$ cat config.mk
export PLATFORM = ihp-sg13g2
export DESIGN_NAME = display_source_arbiter_flat
export DESIGN_NICKNAME = d
export VERILOG_FILES = /design/src/rtl/display_source_arbiter_if.sv /design/src/rtl/display_source_arbiter.sv /design/src/flat_wrapper.sv
export SDC_FILE = /design/constraint.sdc
export NUM_CORES = 1
export LEC_CHECK = 0
export BUFFER_PORTS_ARGS = -buffer_cell sg13g2_buf_2
export CELL_PAD_IN_SITES_DETAIL_PLACEMENT = 0
export CELL_PAD_IN_SITES_GLOBAL_PLACEMENT = 2
export CORE_MARGIN = 20
export CORE_UTILIZATION = 36
export CTS_BUF_LIST = sg13g2_buf_16
export DETAILED_ROUTE_END_ITERATION = 6
export PLACE_DENSITY_LB_ADDON = 0.05
export RECOVER_POWER = 25
export SLEW_MARGIN = 25
export SYNTH_ARGS = -nofsm -noshare
export SYNTH_HDL_FRONTEND = slang
export SYNTH_SLANG_ARGS = --single-unit
export TNS_END_PERCENT = 100
$ cat constraint.sdc
create_clock -name clk -period 1.4 [get_ports clk]
set_input_delay 0.21 -clock clk [delete_from_list [all_inputs] [get_ports clk]]
set_output_delay 0.21 -clock clk [all_outputs]
set_load 0.02 [all_outputs]
$ cat src/rtl/display_source_arbiter_if.sv
// Display RAM write-port bundle: FFT and lock-in sample streams in,
// RAM write strobe/address/data out.
interface display_source_arbiter_if #(
    parameter int ADDR_W   = 9,
    parameter int DATA_W   = 24,
    parameter int LOCKIN_W = 42
);
    logic [ADDR_W-1:0]   fft_addr;
    logic [DATA_W-1:0]   fft_mag;
    logic                fft_valid;
    logic                lockin_valid;
    logic [LOCKIN_W-1:0] lockin_mag;
    logic [LOCKIN_W-1:0] lockin_phs;
    logic                o_wr_en;
    logic [ADDR_W-1:0]   o_wr_addr;
    logic [DATA_W-1:0]   o_wr_data;

    modport master (
        input  fft_addr, fft_mag, fft_valid,
        input  lockin_valid, lockin_mag, lockin_phs,
        output o_wr_en, o_wr_addr, o_wr_data
    );

    modport slave (
        output fft_addr, fft_mag, fft_valid,
        output lockin_valid, lockin_mag, lockin_phs,
        input  o_wr_en, o_wr_addr, o_wr_data
    );
endinterface

$ cat src/rtl/display_source_arbiter.sv
// Arbitrates the display RAM write port between FFT and lock-in streams.
// DISPLAY_CLEAR_ON_RESET_EN: start a full RAM clear straight out of reset.
module display_source_arbiter #(
    parameter int ADDR_W       = 9,
    parameter int DATA_W       = 24,
    parameter int LOCKIN_W     = 42,
    parameter int LOCKIN_SHIFT = 18
) (
    input  logic                      clk,
    input  logic                      reset,
    input  logic                      i_switch_mode,
    input  logic                      i_frame_start,
    display_source_arbiter_if.master  bus,
    output logic                      o_mode,
    output logic                      o_busy,
    output logic                      o_overrun
);
    localparam int DEPTH = 2 ** ADDR_W;
    localparam logic [ADDR_W-1:0] LAST = ADDR_W'(DEPTH - 1);

    typedef enum logic [1:0] {
        IDLE,
        LK_PHS,
        CLEAR
    } state_t;

    state_t              r_state;
    logic                r_sync1;
    logic                r_sync2;
    logic                r_wr_en;
    logic [ADDR_W-1:0]   r_wr_addr;
    logic [DATA_W-1:0]   r_wr_data;
    logic [ADDR_W-1:0]   r_cnt;
    logic [DATA_W-1:0]   r_phs;
    logic                r_pend;
    logic [LOCKIN_W-1:0] r_pend_mag;
    logic [LOCKIN_W-1:0] r_pend_phs;

    wire                w_change    = (r_sync2 != o_mode);
    wire                w_any_valid = bus.fft_valid | bus.lockin_valid;
    wire [LOCKIN_W-1:0] w_mag = bus.lockin_valid ? bus.lockin_mag : r_pend_mag;
    wire [LOCKIN_W-1:0] w_phs = bus.lockin_valid ? bus.lockin_phs : r_pend_phs;

    function automatic logic [DATA_W-1:0] sat(input logic [LOCKIN_W-1:0] x);
        logic [LOCKIN_W-1:0] y;
        y = x >> LOCKIN_SHIFT;
        if ((y >> DATA_W) != '0)
            sat = '1;
        else
            sat = y[DATA_W-1:0];
    endfunction

    assign bus.o_wr_en   = r_wr_en;
    assign bus.o_wr_addr = r_wr_addr;
    assign bus.o_wr_data = r_wr_data;

    always_ff @(posedge clk) begin
        if (reset) begin
            r_sync1    <= 1'b0;
            r_sync2    <= 1'b0;
            r_wr_en    <= 1'b0;
            r_wr_addr  <= '0;
            r_wr_data  <= '0;
            r_cnt      <= '0;
            r_phs      <= '0;
            r_pend     <= 1'b0;
            r_pend_mag <= '0;
            r_pend_phs <= '0;
            o_mode     <= 1'b0;
            o_overrun  <= 1'b0;
`ifdef DISPLAY_CLEAR_ON_RESET_EN
            r_state    <= CLEAR;
            o_busy     <= 1'b1;
`else
            r_state    <= IDLE;
            o_busy     <= 1'b0;
`endif
        end else begin
            r_sync1   <= i_switch_mode;
            r_sync2   <= r_sync1;
            r_wr_en   <= 1'b0;
            o_overrun <= 1'b0;
            case (r_state)
                IDLE: begin
                    o_busy <= 1'b0;
                    if (i_frame_start && w_change) begin
                        o_mode    <= r_sync2;
                        r_wr_en   <= 1'b1;
                        r_wr_addr <= '0;
                        r_wr_data <= '0;
                        r_cnt     <= ADDR_W'(1);
                        o_busy    <= 1'b1;
                        o_overrun <= w_any_valid;
                        r_pend    <= 1'b0;
                        r_state   <= CLEAR;
                    end else if (o_mode && bus.fft_valid) begin
                        r_wr_en   <= 1'b1;
                        r_wr_addr <= bus.fft_addr;
                        r_wr_data <= bus.fft_mag;
                    end else if (!o_mode && (bus.lockin_valid || r_pend)) begin
                        // live sample wins; the older pending one is dropped
                        r_wr_en   <= 1'b1;
                        r_wr_addr <= '0;
                        r_wr_data <= sat(w_mag);
                        r_phs     <= sat(w_phs);
                        r_pend    <= 1'b0;
                        r_state   <= LK_PHS;
                    end
                end
                LK_PHS: begin
                    r_wr_en   <= 1'b1;
                    r_wr_addr <= ADDR_W'(1);
                    r_wr_data <= r_phs;
                    r_state   <= IDLE;
                    if (bus.lockin_valid) begin
                        r_pend     <= 1'b1;
                        r_pend_mag <= bus.lockin_mag;
                        r_pend_phs <= bus.lockin_phs;
                        o_overrun  <= r_pend;
                    end
                end
                CLEAR: begin
                    r_wr_en   <= 1'b1;
                    r_wr_addr <= r_cnt;
                    r_wr_data <= '0;
                    r_cnt     <= r_cnt + ADDR_W'(1);
                    o_overrun <= w_any_valid;
                    if (r_cnt == LAST)
                        r_state <= IDLE;
                end
                default: r_state <= IDLE;
            endcase
        end
    end
endmodule
$ cat src/flat_wrapper.sv
// flat-port wrapper written by rule: the top's interface ports become plain ports
module display_source_arbiter_flat 
#(
    parameter int ADDR_W       = 9,
    parameter int DATA_W       = 24,
    parameter int LOCKIN_W     = 42,
    parameter int LOCKIN_SHIFT = 18
)
  (clk, reset, i_switch_mode, i_frame_start, o_mode, o_busy, o_overrun, bus_fft_addr, bus_fft_mag, bus_fft_valid, bus_lockin_valid, bus_lockin_mag, bus_lockin_phs, bus_o_wr_en, bus_o_wr_addr, bus_o_wr_data);
  display_source_arbiter_if #(.ADDR_W(ADDR_W), .DATA_W(DATA_W), .LOCKIN_W(LOCKIN_W)) bus_i ();
  input  logic clk;
  input  logic reset;
  input  logic i_switch_mode;
  input  logic i_frame_start;
  output logic o_mode;
  output logic o_busy;
  output logic o_overrun;
  input wire logic [$bits(bus_i.fft_addr)-1:0] bus_fft_addr;
  input wire logic [$bits(bus_i.fft_mag)-1:0] bus_fft_mag;
  input wire logic [$bits(bus_i.fft_valid)-1:0] bus_fft_valid;
  input wire logic [$bits(bus_i.lockin_valid)-1:0] bus_lockin_valid;
  input wire logic [$bits(bus_i.lockin_mag)-1:0] bus_lockin_mag;
  input wire logic [$bits(bus_i.lockin_phs)-1:0] bus_lockin_phs;
  output wire logic [$bits(bus_i.o_wr_en)-1:0] bus_o_wr_en;
  output wire logic [$bits(bus_i.o_wr_addr)-1:0] bus_o_wr_addr;
  output wire logic [$bits(bus_i.o_wr_data)-1:0] bus_o_wr_data;
  assign bus_i.fft_addr = bus_fft_addr;
  assign bus_i.fft_mag = bus_fft_mag;
  assign bus_i.fft_valid = bus_fft_valid;
  assign bus_i.lockin_valid = bus_lockin_valid;
  assign bus_i.lockin_mag = bus_lockin_mag;
  assign bus_i.lockin_phs = bus_lockin_phs;
  assign bus_o_wr_en = bus_i.o_wr_en;
  assign bus_o_wr_addr = bus_i.o_wr_addr;
  assign bus_o_wr_data = bus_i.o_wr_data;
  display_source_arbiter #(.ADDR_W(ADDR_W), .DATA_W(DATA_W), .LOCKIN_W(LOCKIN_W), .LOCKIN_SHIFT(LOCKIN_SHIFT)) u_core (.clk(clk), .reset(reset), .i_switch_mode(i_switch_mode), .i_frame_start(i_frame_start), .bus(bus_i), .o_mode(o_mode), .o_busy(o_busy), .o_overrun(o_overrun));
endmodule
==> metrics.yaml, run 1 <==
floorplan:
  taps: 0
  ios: 160
  fp.dieH_um: 221
  num_rows: 47
  core_area_um2: 32100
  die_area_um2: 49000
  die_w_um: 221
  start_util_pct: 36.9
setup_path:
  slowest_delay_ns: 0.24
  cp-start-kind: "flop"
  path_class: "flop to flop"
  cp.required_ns: 1.56
  cp_max_fo: 7
  cp-startpoint: "u_core.o_mode"
  crit_path_top_delay_cell: "dfrbpq_1"
  arrival_ns: 1.44
  r2r-start: "u_core.o_mode"
  setup.worst_path.end_class: "flop"
  path_cells: "xor2_1, buf_1, a21oi_2, buf_1, or3_1, a21oi_1"
  cp_common_cell: "buf_1"
power:
  pwr_density_cell_nw_per_um2: 783
  p_leak_nw: 1100
  vdd_ir_drop_max_mv: 17.8
synth:
  yosys.area.top_type: "dfrbpq_1"
  synth.cell_area_um2: 11800
  ys_ff_latch: 123
  synth.area.top_cells: "dfrbpq_1, mux2_1, nand2_1"
  syn_avg_cell_area_um2: 16.8
  synth_warnings: 1
  synth_cell_types: 27
  ys_seq_area_share_pct: 50.9
  synth_top_area_share_pct: 50.9
  synth-main-ff-cell: "dfrbpq_1"
  postSynthCellCount: 707
grt:
  grt_overflow: 0
  grt_pass1_wl_um: 44700
  grt_max_degree: 17
  antenna_found_initial: 0
  grt_pass1_vias: 6257
  grtUsageTotal_pct: 8.18
routing:
  metal4_wirelength_um: 259
  post-route-drc-count: 0
  maxUsedRoutingLayer: "Metal4"
  initialDrtViolationCount: 199
  wl_per_cell_um: 28.2
  wl_metal2_um: 15600
  wirelength_um: 29400
  drtPass1Iterations: 4
  viasPerCell: 5.57
  wl_metal3_um: 13500
  drtAntennaViolNets: 0
  dr_total_vias: 5794
placement:
  place_congestion: 0.527
  dp.cells: 985
  dp_hpwl_um: 23400
  placed_cell_area_um2: 14200
  port_buffers: 123
cts:
  htree_levels: 5
  cts_buffers: 49
  path_clk_slew_ns: 0.02
  clk_latency_ns: 0.29
  clock_sinks: 123
  tritoncts: "built"
  cts-root-buf: "buf_16"
  cts_buffer_depth: 3
timing:
  drv_fanout: 1
  fin_crit_sh_pct: 92.0
  finalHoldViolations: 0
  setup_violations: 0
  tightest_slew_ns: 0.293
  finalSetupTns_ns: 0
  rsz0062_at_grt: "false"
  min_period_ns: 1.29
  fmax_mhz: 777
  hold_slack_ns: 0.0785
  slew_violations: 0
  relSlewSlack_pct: 88.3
  clock_skew_ns: 0.00685
layout:
  fillers: 1848
  stdcell_count: 1040
  layout_common_cells: "nand2_1, dfrbpq_1, tiehi, buf_2, buf_1"
  antenna_cells: 0
  drive_gt1_share_pct: 16.5
  multi_input_area_um2: 5180
  final_net_count: 1160
  area_growth_pct: 38.4
  regArea_um2: 6030
  stdcell_area_um2: 16400
  fin_util_pct: 51.0
  final_common_cell: "nand2_1"
min_path:
  hold_class: "input port to flop"
  holdCritStartpoint: "i_switch_mode"
run_status:
  status: "finished with violations"
  violations: "fanout limit"
run:
  drv_cap: 0
-- layout make-up --
| cell class | count | area share (%) |
|---|---|---|
| clock inverter | 5 | 0.166 |
| clock buffer | 49 | 13.6 |
| inverter | 11 | 0.365 |
| multi-input combinational | 505 | 31.6 |
| tie | 123 | 5.44 |
| sequential | 123 | 36.7 |
| timing repair buffer | 224 | 12.1 |
-- synth_stat cells, types with 3 or more instances --
library cell	count
or3_1	4
nand2_1	129
buf_1	47
o21ai_1	69
nor3_1	57
buf_8	3
nor2_1	8
inv_1	11
and2_1	3
a21oi_1	84
dfrbpq_1	123
a22oi_1	34
or2_1	5
a21o_1	4
nand2b_1	3
and3_1	4
mux2_1	77
buf_4	3
buf_2	14
nor2b_1	15
-- per-stage QoR --
step           setup slack (ns)  power [mW]
6_report                  0.113        12.8
5_1_grt                  0.0178        13.2
4_1_cts                  0.0810        12.9
3_5_place_dp             0.0726        6.17
3_3_place_gp              0.102        6.15
2_1_floorplan             0.176        5.74
-- worst paths after layout --
| kind | cells past startpoint | endpoint | slack [ns] |
|---|---|---|---|
| worst max-delay path | 6 | u_core.r_cnt[2] | 0.11 |
| worst min register to register | 1 | u_core.r_sync2 | 0.26 |
| worst max register to register | 6 | u_core.r_cnt[2] | 0.11 |
| worst min-delay path | 2 | u_core.r_sync1 | 0.08 |
-- logic make-up (layout without fill, tap and decap cells) --
logic type      Yosys count  in the layout  synth area share (%)
compound gates          194            194                  15.6
xor+xnor                  1              1                 0.123
buf+inv                  78            289                  5.42
flops                   123            123                  50.9
mux                      77             77                  11.8
other cells               1            123                0.0613
simple gates            233            233                  16.1
-- worst max-delay path: cells and delay by family (launching register included) --
kind                   cells  cell delay, ns
AO/OA/AOI/OAI              2            0.22
XOR/XNOR                   1            0.23
buffers and inverters      2            0.31
flip-flops                 1            0.24
AND/OR/NAND/NOR            1            0.16
-- power breakdown --
group | total (mW) | switching, mW | internal [mW]
Clock | 6.73 | 1.66 | 5.07
Sequential | 5.14 | 0.0801 | 5.06
Combinational | 0.975 | 0.573 | 0.402
Total | 12.8 | 2.32 | 10.5
-- metal layers --
metal	GRT usage (%)	up-vias
Metal3	13.7	63
Metal2	19.6	2612
Metal1	-	3119
Metal4	0	0
Metal5	0	-
-- timing repair --
action	in CTS	in global routing
hold buffers	0	0
setup endpoints to repair	0	3
setup buffers	0	1
resized for setup	0	1
-- state kept, by name (all words and copies together), names as in the netlist --
| signal | cells |
|---|---|
| u_core.r_sync1 | 1 |
| u_core.bus.o_wr_data | 24 |
| u_core.r_pend_phs | 24 |
| u_core.r_phs | 24 |
| u_core.bus.o_wr_addr | 9 |
| u_core.r_sync2 | 1 |
| u_core.o_overrun | 1 |
| u_core.r_pend | 1 |
| u_core.r_pend_mag | 24 |
| u_core.o_mode | 1 |
| u_core.o_busy | 1 |
| u_core.bus.o_wr_en | 1 |
| u_core.r_cnt | 9 |
| u_core.r_state | 2 |
No activity file was read; power rests on OpenSTA's default activity.
==> inputs of run 2 (changes only) <==
--- a/config.mk
+++ b/config.mk
@@ -5,11 +5,12 @@
 export SDC_FILE = /design/constraint.sdc
 export NUM_CORES = 1
 export LEC_CHECK = 0
+export ABC_AREA = 1
 export BUFFER_PORTS_ARGS = -buffer_cell sg13g2_buf_2
 export CELL_PAD_IN_SITES_DETAIL_PLACEMENT = 0
 export CELL_PAD_IN_SITES_GLOBAL_PLACEMENT = 2
 export CORE_MARGIN = 20
-export CORE_UTILIZATION = 36
+export CORE_UTILIZATION = 35
 export CTS_BUF_LIST = sg13g2_buf_16
 export DETAILED_ROUTE_END_ITERATION = 6
 export PLACE_DENSITY_LB_ADDON = 0.05
==> run 2 against run 1 <==
Effect of this change: the run still ends with fanout limit unresolved; total power is 6.5% higher; largest power group unchanged; area after synthesis is 8.1% higher; sequential power is 3.9% higher; highest routed layer unchanged; combinational power is 61% higher; fmax is 3.9% higher; final area is 5.2% higher.
==> metrics.yaml, run 2 <==
run_status:
  status: "finished with violations"
  violations: "fanout limit"
floorplan:
  num_rows: 49
  fp.dieH_um: 231
  taps: 0
  die_area_um2: 53500
  core_area_um2: 35400
  die_w_um: 231
  ios: 160
  start_util_pct: 36.2
timing:
  fmax_mhz: 807
  relSlewSlack_pct: 90.1
  slew_violations: 0
  tightest_slew_ns: 0.249
  setup_violations: 0
  fin_crit_sh_pct: 88.5
  rsz0062_at_grt: "false"
  min_period_ns: 1.24
  finalHoldViolations: 0
  finalSetupTns_ns: 0
  clock_skew_ns: 0.00574
  drv_fanout: 1
routing:
  maxUsedRoutingLayer: "Metal4"
  drtPass1Iterations: 4
  viasPerCell: 4.92
  wl_per_cell_um: 23.7
  dr_total_vias: 6107
  initialDrtViolationCount: 147
  wl_metal2_um: 14900
  wl_metal3_um: 14200
  post-route-drc-count: 0
  wirelength_um: 29400
  metal4_wirelength_um: 361
  drtAntennaViolNets: 0
synth:
  synth.area.top_cells: "dfrbpq_1, a21oi_1, o21ai_1"
  synthTopCellsByCount: "nand2_1, dfrbpq_1, a21oi_1"
  synth.cell_area_um2: 12800
  postSynthCellCount: 897
  synth_cell_types: 23
  synth_top_area_share_pct: 47.0
  yosys.area.top_type: "dfrbpq_1"
  synth_most_common_cell: "nand2_1"
  ys_seq_area_share_pct: 47.0
  synth_warnings: 1
  syn_avg_cell_area_um2: 14.3
  synth-main-ff-cell: "dfrbpq_1"
  ys_ff_latch: 123
placement:
  placed_cell_area_um2: 15100
  port_buffers: 123
  place_congestion: 0.537
  dp_hpwl_um: 23800
setup_path:
  r2r_end: "u_core.r_pend_phs[20]"
  worstSetupEndpoint: "u_core.r_pend_phs[20]"
  cp.required_ns: 1.56
  cp_max_fo: 8
  r2r_cells: 8
  path_class: "flop to flop"
  r2r-start: "u_core.r_state[1]"
  cp-startpoint: "u_core.r_state[1]"
  setup.worst_path.end_class: "flop"
  arrival_ns: 1.40
  reg2reg_slack_ns: 0.16
  cp-start-kind: "flop"
layout:
  final_common_cell: "nand2_1"
  fin_util_pct: 48.7
  antenna_cells: 0
  drive_gt1_share_pct: 23.8
  stdcell_area_um2: 17200
  layout_common_cells: "nand2_1, dfrbpq_1, tiehi, inv_1, a21oi_1"
  area_growth_pct: 34.6
  final_net_count: 1361
cts:
  cts_buffers: 49
  tritoncts: "built"
  clock_sinks: 123
  cts-root-buf: "buf_16"
  htree_levels: 5
  path_clk_slew_ns: 0.02
  cts_buffer_depth: 3
  clk_latency_ns: 0.29
grt:
  grt_pass1_wl_um: 44900
  grt_pass1_vias: 6708
  antenna_found_initial: 0
  grt_max_degree: 17
  grtUsageTotal_pct: 7.42
  grt_overflow: 0
run:
  drv_cap: 0
power:
  total_power_mw: 13.7
  vdd_ir_drop_max_mv: 14.3
  p_leak_nw: 1240
  pwr_density_cell_nw_per_um2: 793
min_path:
  hold_class: "input port to flop"
  holdPathStages: 2
-- run 2: critical path: stages, from the launching register on --
cell,delay (ns)
dfrbpq_1,0.22
inv_1,0.06
nand2_2,0.14
buf_2,0.15
inv_2,0.08
buf_4,0.13
buf_1,0.17
o21ai_1,0.09
a21oi_1,0.07
-- run 2: worst min path at each step --
stage          slack (ns)              to           start
6_report             0.08  u_core.r_sync1   i_switch_mode
5_1_grt              0.05  u_core.r_sync1   i_switch_mode
4_1_cts              0.05  u_core.r_sync1   i_switch_mode
3_5_place_dp         0.25  u_core.r_sync2  u_core.r_sync1
3_3_place_gp         0.25  u_core.r_sync2  u_core.r_sync1
2_1_floorplan        0.25  u_core.r_sync2  u_core.r_sync1
-- run 2: repair_timing --
| action | 4_1_cts | 5_1_grt |
|---|---|---|
| hold buffers | 0 | 0 |
| setup buffers | 0 | 0 |
| setup endpoints to repair | 0 | 13 |
| gates resized for setup | 0 | 6 |
-- run 2: cell families after synthesis --
logic type / Yosys count / share of synthesized area [%]
and+or+nand+nor: 345 / 24.2
buffers and inverters: 180 / 10.8
AOI/OAI and AO/OA: 247 / 17.9
DFF: 123 / 47.0
xor gates and xnor gates: 1 / 0.113
other: 1 / 0.0566
-- run 2: layer usage --
metal   vias up  track usage [%]
Metal5        -                0
Metal4        0                0
Metal1     3489                -
Metal3       23             13.1
Metal2     2595             16.9
-- run 2: cell type report --
class                   count  area (µm²)
fillers                  2166       18100
repair buffers            226        2000
tie cells                 123         893
clock inverters             5        27.2
multi-input cells         593        5410
clock buffers              49        2220
flip-flops and latches    123        6030
inverters                 122         673
-- run 2: per-stage QoR --
step	worst slack (ns)	hold WS (ns)	cells
final	0.161	0.0809	1241
after global routing	0.00997	0.0532	1241
after CTS	0.0531	0.0512	1241
after detailed placement	0.0540	0.249	1187
after global placement	0.0657	0.248	1187
after floorplan	0.379	0.246	1019
-- run 2: power breakdown --
| part | switching [mW] | total (mW) | internal (mW) |
|---|---|---|---|
| logic | 0.901 | 1.57 | 0.668 |
| clock network | 1.70 | 6.77 | 5.07 |
| registers | 0.102 | 5.34 | 5.24 |
